--- config.mk ---
export PLATFORM = asap7
export DESIGN_NAME = height_sqrt_unit
export DESIGN_NICKNAME = d
export VERILOG_FILES = /design/src/rtl/height_sqrt_unit.sv
export SDC_FILE = /design/constraint.sdc
export NUM_CORES = 1
export LEC_CHECK = 0
export BUFFER_PORTS_ARGS = -buffer_cell BUFx2_ASAP7_75t_R
export CAP_MARGIN = 5
export CORE_AREA = 1.5 1.5 11.8 12
export CORNER = WC
export CTS_CLUSTER_SIZE = 20
export DETAILED_ROUTE_END_ITERATION = 8
export DIE_AREA = 0 0 13.3 13.5
export PLACE_DENSITY = 0.77
export SETUP_SLACK_MARGIN = 50.0
export SLEW_MARGIN = 0
export SYNTH_ARGS = -nofsm -noshare
export SYNTH_HDL_FRONTEND = slang
export SYNTH_SLANG_ARGS = --single-unit
export TNS_END_PERCENT = 100
--- constraint.sdc ---
# times in ps, capacitances in fF
create_clock -name clk -period 930 [get_ports clk]
set_input_delay 186 -clock clk [delete_from_list [all_inputs] [get_ports clk]]
set_output_delay 186 -clock clk [all_outputs]
set_load 3 [all_outputs]
--- src/rtl/height_sqrt_unit.sv ---
// Iterative fixed-point square root of the averaged sensor height.
// Restoring digit-by-digit method, two radicand bits retired per clock.
module height_sqrt_unit #(
  parameter  int FRAC_BITS = 8,
  localparam int ROOT_W    = 4 + FRAC_BITS,
  localparam int ITER      = 4 + FRAC_BITS,
  localparam int RAD_W     = 8 + 2 * FRAC_BITS,
  localparam int REM_W     = ROOT_W + 1
) (
  input  logic              clk,
  input  logic              rst_n,
  input  logic              in_valid,
  output logic              in_ready,
  input  logic [7:0]        height,
  output logic              out_valid,
  input  logic              out_ready,
  output logic [ROOT_W-1:0] root,
  output logic [REM_W-1:0]  rem,
  output logic              busy
);

  localparam int CNT_W = $clog2(ITER);

  typedef enum logic [1:0] {
    IDLE,
    CALC,
    DONE
  } state_t;

  state_t             state;
  logic [RAD_W-1:0]   rad;
  logic [ROOT_W-1:0]  proot;
  logic [REM_W-1:0]   prem;
  logic [CNT_W-1:0]   cnt;

  logic [REM_W:0]     cur;
  logic [REM_W:0]     sub;
  logic [REM_W:0]     diff;
  logic               neg;
  logic [ROOT_W-1:0]  proot_next;
  logic [REM_W-1:0]   prem_next;
  logic               unused_msbs;

  // Between steps the partial remainder stays below 2^(REM_W-1), so its top
  // bit never reaches the trial subtraction; only the final result uses it.
  always_comb begin
    cur        = {prem[REM_W-2:0], rad[RAD_W-1 -: 2]};
    sub        = {proot, 2'b01};
    neg        = cur < sub;
    diff       = cur - sub;
    prem_next  = neg ? cur[REM_W-1:0] : diff[REM_W-1:0];
    proot_next = {proot[ROOT_W-2:0], ~neg};
  end

  assign unused_msbs = prem[REM_W-1] ^ diff[REM_W];

  always_ff @(posedge clk or negedge rst_n) begin
    if (!rst_n) begin
      state     <= IDLE;
      rad       <= '0;
      proot     <= '0;
      prem      <= '0;
      cnt       <= '0;
      root      <= '0;
      rem       <= '0;
      out_valid <= 1'b0;
      busy      <= 1'b0;
      in_ready  <= 1'b1;
    end else begin
      case (state)
        IDLE: begin
          if (in_valid && in_ready) begin
            rad      <= {height, {(2 * FRAC_BITS){1'b0}}};
            proot    <= '0;
            prem     <= '0;
            cnt      <= CNT_W'(ITER - 1);
            in_ready <= 1'b0;
            busy     <= 1'b1;
            state    <= CALC;
          end
        end
        CALC: begin
          rad   <= {rad[RAD_W-3:0], 2'b00};
          proot <= proot_next;
          prem  <= prem_next;
          if (cnt == '0) begin
            root      <= proot_next;
            rem       <= prem_next;
            out_valid <= 1'b1;
            busy      <= 1'b0;
            state     <= DONE;
          end else begin
            cnt <= cnt - CNT_W'(1);
          end
        end
        DONE: begin
          // Re-opening the input only after the result is taken keeps the
          // held result stable and rules out a same-cycle accept.
          if (out_ready) begin
            out_valid <= 1'b0;
            in_ready  <= 1'b1;
            state     <= IDLE;
          end
        end
        default: state <= IDLE;
      endcase
    end
  end

endmodule

==> results of run 1 <==
-- Yosys cell counts (all sizes together) (2+ instances only) --
cell type / instances
AO31: 3
OA31: 2
XNOR2: 14
INV: 62
XOR2: 5
AOI221: 6
AOI21: 12
NOR3: 2
OA211: 16
AO221: 7
AOI22: 4
AND4: 12
AND3: 19
NAND2: 33
OR4: 4
AND2: 20
OAI22: 5
OA21: 21
AOI211: 7
DFFASRHQN: 66
AO21: 11
BUF: 39
MAJ: 7
AO32: 17
OAI21: 4
NOR2: 2
OR2: 4
OR3: 20
AO211: 2
AO22: 5
-- logic make-up (layout without fill, tap and decap cells) --
family	after synthesis	in the layout	share of synthesized area (%)
fa+ha+maj	8	8	1.82
buf+inv	101	122	9.56
compound gates	123	123	25.9
other cells	1	66	0.0708
xor+xnor	19	19	5.00
simple gates	116	116	17.1
flops	66	66	40.5
-- layer usage --
layer / GRT usage, % / share of wire [%]
M2: 17.8 / 35
M3: 17.6 / 53
M7: 0 / 0
M5: 2.55 / 2.9
M6: 0 / 0
M4: 2.51 / 9.1
-- registers in the layout, summed over array words and instances (netlist names) --
register,cells
state,2
out_valid,1
rem,13
prem,12
cnt,4
busy,1
root,12
proot,12
in_ready,1
rad,8
-- power breakdown --
group	switching, uW	internal [uW]
Combinational	153	127
Sequential	30.1	105
Clock	23.8	14.3
Total	207	246
-- stage by stage --
| step | hold WS, ps | instances |
|---|---|---|
| after CTS | 81.5 | 596 |
| after global placement | 82.6 | 580 |
| after global routing | 84.8 | 596 |
| final | 80.6 | 596 |
| after floorplan | 79.1 | 499 |
| after detailed placement | 82.9 | 580 |
-- worst register-to-register path: cells and delay by family, from the launching register on --
family / cells / stage delay (ps)
and+or+nand+nor: 3 / 260
buffers and inverters: 2 / 175
DFF: 1 / 127
AOI/OAI and AO/OA: 2 / 94
-- path summary, 6_finish.rpt --
| kind | start | endpoint | slack [ps] | cells past startpoint |
|---|---|---|---|---|
| worst min-delay path | rad[19] | rad[19] | 81 | 1 |
| worst min register to register | rad[19] | rad[19] | 81 | 1 |
| worst max register to register | state[0] | rem[5] | 271 | 7 |
| min in group asynchronous | rst_n | proot[6] | 108 | 1 |
| worst max-delay path | state[0] | rem[5] | 271 | 7 |
| max in group asynchronous | rst_n | rem[0] | 627 | 2 |
-- area by class of cell --
class	instances	area [um^2]
sequential	66	25.0
tap	76	2.22
multi-input combinational	266	30.8
clock buffer	12	1.01
inverter	62	2.73
tie	66	2.89
fill	566	37.1
clock inverter	4	0.306
timing repair buffer	44	3.22
==> out/metrics.csv, run 1 <==
metric;value;unit
Startpoint Class;flop;
RSZ-0062 raised after global routing;false;
core area;105;um^2
kind of critical path;flop to flop;
antenna fix cells;0;
setup TNS;0;ps
# port buffers;39;
first-pass GRT wire length;1950;um
Hold WC Path Type;flop to flop;
die area;180;um^2
antenna-violating nets left;0;
commonest cells after routing, fill and taps aside;66 x DFFASRHQNx1, 66 x TIEHIx1, 61 x INVx1;
Data required, critical path;1023;ps
WL M3;647;um
post-layout util;64.8;%
Avg Vias per Cell;7.38;
vias in the first global route;3977;
Clk Latency, worst-skew pair;97;ps
largest net degree at the start of global routing;46;
Arr. time, crit path;752;ps
P per Cell Area;6650;nW/um^2
delay-heaviest family, CP;simple AND/OR/NAND/NOR gates;
outcome;completed;
M4 routed WL;110;um
Buf/Inv on CP;2;
placed cell areas;66.9;um^2
Clock Sinks;66;
cell count after synthesis;434;
vias post-DR;4396;
Die H;13.5;um
post-route setup slack;271;ps
drt pass-1 iters;4;
drt total wl;1210;um
Relative slew margins;29.0;%
synth warn;1;
DRC viols;0;
crit share post-route;70.8;%
Slew @ Worst Pin;227;ps
Area contributors post-synth;DFFASRHQNx1 41%, NAND2x1 4.5%, INVx1 4.3%;
area leader, netlist;DFFASRHQNx1;
M2 wire length;419;um
H-Tree Depth;3;
Cell variety after synth;40;
worst slack at placement;287;ps
sequential area share after synthesis;40.5;%
Clock Skews;9.27;ps
CTS tree;done;
max-slew violation count;0;
CTS root buffer;BUFx2;
Power Total;454;uW
CP Max Fanout;29;
postcts setup bufs;0;
synthesized flop and latch total;66;
placer's final routability congestion estimate;0.564;
Worst-path clk slew;51;ps
share of cells above drive strength 1;29.6;%
Max-Cap Viols;0;
CTS buffer count;9;
Layout area overhead;10.4;%
Max stage delay cell, worst path;DFFASRHQNx1;
top_reg_cell synth;DFFASRHQNx1;
Syn Std Cell Area;61.8;um^2
wire per inst;2.03;um
NumNets Final;528;
Avg Cell Area, Syn;0.142;um^2
IO Count;40;
Leak Pwr;0.595;uW
Max stage delay on crit path;127;ps
area share of the largest cell type after synthesis;40.5;%
CTS Buffer Depth;2;
Tmin final;659;ps
asr flop ratio synth;100;%
final setup fails;0;
CP Cell Sequence;INVx1 > AND2x2 > NAND2x1 > BUFx2 > OR3x1 > OA21x2 > OA211x2;
Peak supply drop;3.00;mV
final hold vios;0;
PostCTS Resize Cnt;0;
Total Routing Usage GR;8.31;%
fmax;1.52;GHz
crit end category;flop;
Die X;13.3;um
# hold bufs at CTS;0;
DP HPWL;896;um
Initial Utilization;58.7;%
row count;38;
design area;68.2;um^2
grt ovf;0;
Starting DRT DRC Count;161;
No activity file was read; power rests on OpenSTA's default activity.
==> run 2: changes to the inputs <==
CORE_AREA = 1.5 1.5 12.2 12.4   (was 1.5 1.5 11.8 12)
DIE_AREA = 0 0 13.7 13.9   (was 0 0 13.3 13.5)
PLACE_DENSITY = 0.75   (was 0.77)
clock period = 550 ps   (was 930 ps; I/O delays follow)
==> run 2 against run 1 <==
Final cell count grew 9.1%. Via count rose by 3.9%. Critical path depth increased by 1. Power up 86%. Routed wire length rose by 5.6%. First-iteration DRC count shrank 28%. Maximum frequency grew 31%. Sequential cell count did not move. Global-route usage fell by 0.074 points. Core utilization is 0.59 points higher. Worst hold slack worse by 34 ps. Setup slack got worse by 230 ps. Critical path type unchanged. Largest cell class unchanged. Highest routed layer unchanged.
==> out/metrics.csv, run 2 (synthesis gave the netlist of run 1 again) <==
metric;value;unit;change
outcome;completed;;unchanged
Die H;13.9;um;was 13.5 um
reg2reg setup slack;45;ps;was 271 ps
CTS buffer count;9;;unchanged
Seq pwr share;25.8;%;was 29.9%
vias in the first global route;4182;;was 3,977
Die X;13.7;um;was 13.3 um
Avg Vias per Cell;7.03;;was 7.38
Max-Cap Viols;0;;unchanged
drt total wl;1280;um;was 1210 um
Max stage delay cell, worst path;DFFASRHQNx1;;unchanged
commonest cells after routing, fill and taps aside;81 x BUFx2, 66 x DFFASRHQNx1, 66 x TIEHIx1;;was 66 x DFFASRHQNx1, 66 x TIEHIx1, 61 x INVx1
most common cell after layout, fill and taps aside;BUFx2;;
Arr. time, crit path;564;ps;was 752 ps
placer's final routability congestion estimate;0.597;;was 0.564
delay-heaviest family, CP;compound AO/OA/AOI/OAI gates;;was simple AND/OR/NAND/NOR gates
die area;190;um^2;was 180 um^2
# hold bufs at CTS;0;;unchanged
DP HPWL;936;um;was 896 um
# port buffers;39;;unchanged
Starting DRT DRC Count;116;;was 161
CTS Buffer Depth;2;;unchanged
fill cell count;612;;was 566
Clk pwr share;9.4;%;was 8.4%
H-Tree Depth;3;;unchanged
Buf/Inv on CP;0;;was 2
max-slew violation count;0;;unchanged
Startpoint Class;flop;;unchanged
max reg flops;13;;unchanged
wire per inst;1.97;um;was 2.03 um
Leak Pwr;0.693;uW;was 0.595 uW
share of cells above drive strength 1;36.5;%;was 29.6%
multi-input logic area;31.0;um^2;was 30.8 um^2
Relative slew margins;21.7;%;was 29.0%
vias post-DR;4567;;was 4,396
kind of critical path;flop to flop;;unchanged
DRC viols;0;;unchanged
R2R depth;8;;was 7
RSZ-0062 raised after global routing;true;;was false
antenna-violating nets left;0;;unchanged
antenna fix cells;0;;unchanged
drt pass-1 iters;3;;was 4
Hold WC Path Type;primary input to flop;;was flop to flop
Initial Utilization;55.1;%;was 58.7%
Peak supply drop;6.93;mV;was 3.00 mV
core area;112;um^2;was 105 um^2
CTS root buffer;BUFx4;;was BUFx2
combinational power share;64.8;%;was 61.7%
Hold Crit Depth;2;;was 1
Max stage delay on crit path;102;ps;was 127 ps
NumNets Final;580;;was 528
final hold vios;0;;unchanged
placed cell areas;69.2;um^2;was 66.9 um^2
CP Max Fanout;3;;was 29
final setup fails;0;;unchanged
Data required, critical path;609;ps;was 1023 ps
most flop-heavy register;rem;;unchanged
crit share post-route;91.8;%;was 70.8%
row count;39;;was 38
hold_sp;height[1];;was rad[19]
sw frac;43.1;%;was 45.6%
Reg area;25.0;um^2;unchanged
Reg-to-Reg Start;rad[22];;was state[0]
worst r2r dst;rem[7];;was rem[5]
fmax;1.98;GHz;was 1.52 GHz
crit end category;flop;;unchanged
Layout area overhead;18.5;%;was 10.4%
Worst-path clk slew;33;ps;was 51 ps
Pint;480;uW;was 246 uW
Worst Hold Path EP;rad[17];;was rad[19]
P per Cell Area;11500;nW/um^2;was 6650 nW/um^2
Clock Skews;6.52;ps;was 9.27 ps
Sw Pwr;364;uW;was 207 uW
Total Routing Usage GR;8.24;%;was 8.31%
IO Count;40;;unchanged
design area;73.2;um^2;was 68.2 um^2
Tmin final;505;ps;was 659 ps
grt ovf;0;;unchanged
Clk Latency, worst-skew pair;91;ps;was 97 ps
CP Cell Sequence;AND2x4 > FAx1 > MAJx2 > AO221x1 > AND2x2 > XNOR2x2 > OA211x2 > AOI221x1;;was INVx1 > AND2x2 > NAND2x1 > BUFx2 > OR3x1 > OA21x2 > OA211x2
first-pass GRT wire length;2070;um;was 1950 um
CTS tree;done;;unchanged
Clock Sinks;66;;unchanged
Slew @ Worst Pin;251;ps;was 227 ps
setup TNS;0;ps;unchanged
largest net degree at the start of global routing;49;;was 46
==> run 2: power groups by stage <==
stage / registers [uW] / logic (uW) / clock network, uW
2_1_floorplan: 215 / 432 / 0
3_3_place_gp: 222 / 498 / 0
3_5_place_dp: 223 / 503 / 0
4_1_cts: 218 / 520 / 80.0
5_1_grt: 222 / 572 / 84.1
6_report: 218 / 548 / 79.0
==> run 2: how the worst max path moves through the flow <==
stage,start,to,cells past startpoint
after floorplan,rad[22],rem[5],9
after global placement,proot[5],prem[8],8
after detailed placement,proot[5],prem[8],8
after CTS,prem[5],prem[11],9
after global routing,rad[22],rem[7],8
final,rad[22],rem[7],8
==> run 2: layout make-up <==
| class | count | area share (%) |
|---|---|---|
| clock inverter | 3 | 0.358 |
| multi-input combinational | 266 | 42.4 |
| sequential | 66 | 34.2 |
| tie | 66 | 3.94 |
| clock buffer | 13 | 1.97 |
| tap | 78 | 3.11 |
| inverter | 62 | 3.72 |
| timing repair buffer | 96 | 10.3 |
==> run 2: worst reg2reg max path, stage by stage (launching register included) <==
cell and delay, ps:
DFFASRHQNx1 102, AND2x4 43, FAx1 47, MAJx2 62, AO221x1 43, AND2x2 37
XNOR2x2 59, OA211x2 59, AOI221x1 22
==> run 2: metal layers <==
metal	track usage, %	up-vias	wire length, um
M1	-	1704	-
M2	17.8	2547	442
M3	17.9	277	689
M4	1.75	39	112
M5	2.52	0	36
M6	0	0	0
M7	0	-	0
==> run 2: what timing repair did <==
item	4_1_cts	5_1_grt
resized for setup	1	8
gates cloned	0	0
setup endpoints to repair	21	14
setup buffers	10	14
pin swaps	0	12
==> run 2: per-stage QoR <==
step	worst slack, ps	std cells	power [uW]	utilization (%)	hold WS, ps
2_1_floorplan	18.0	499	648	-	67.2
3_3_place_gp	30.5	610	720	61.8	81.5
3_5_place_dp	24.0	610	726	61.8	82.6
4_1_cts	51.2	636	818	64.1	43.2
5_1_grt	34.2	650	877	65.4	38.3
6_report	45.2	650	844	65.4	46.3
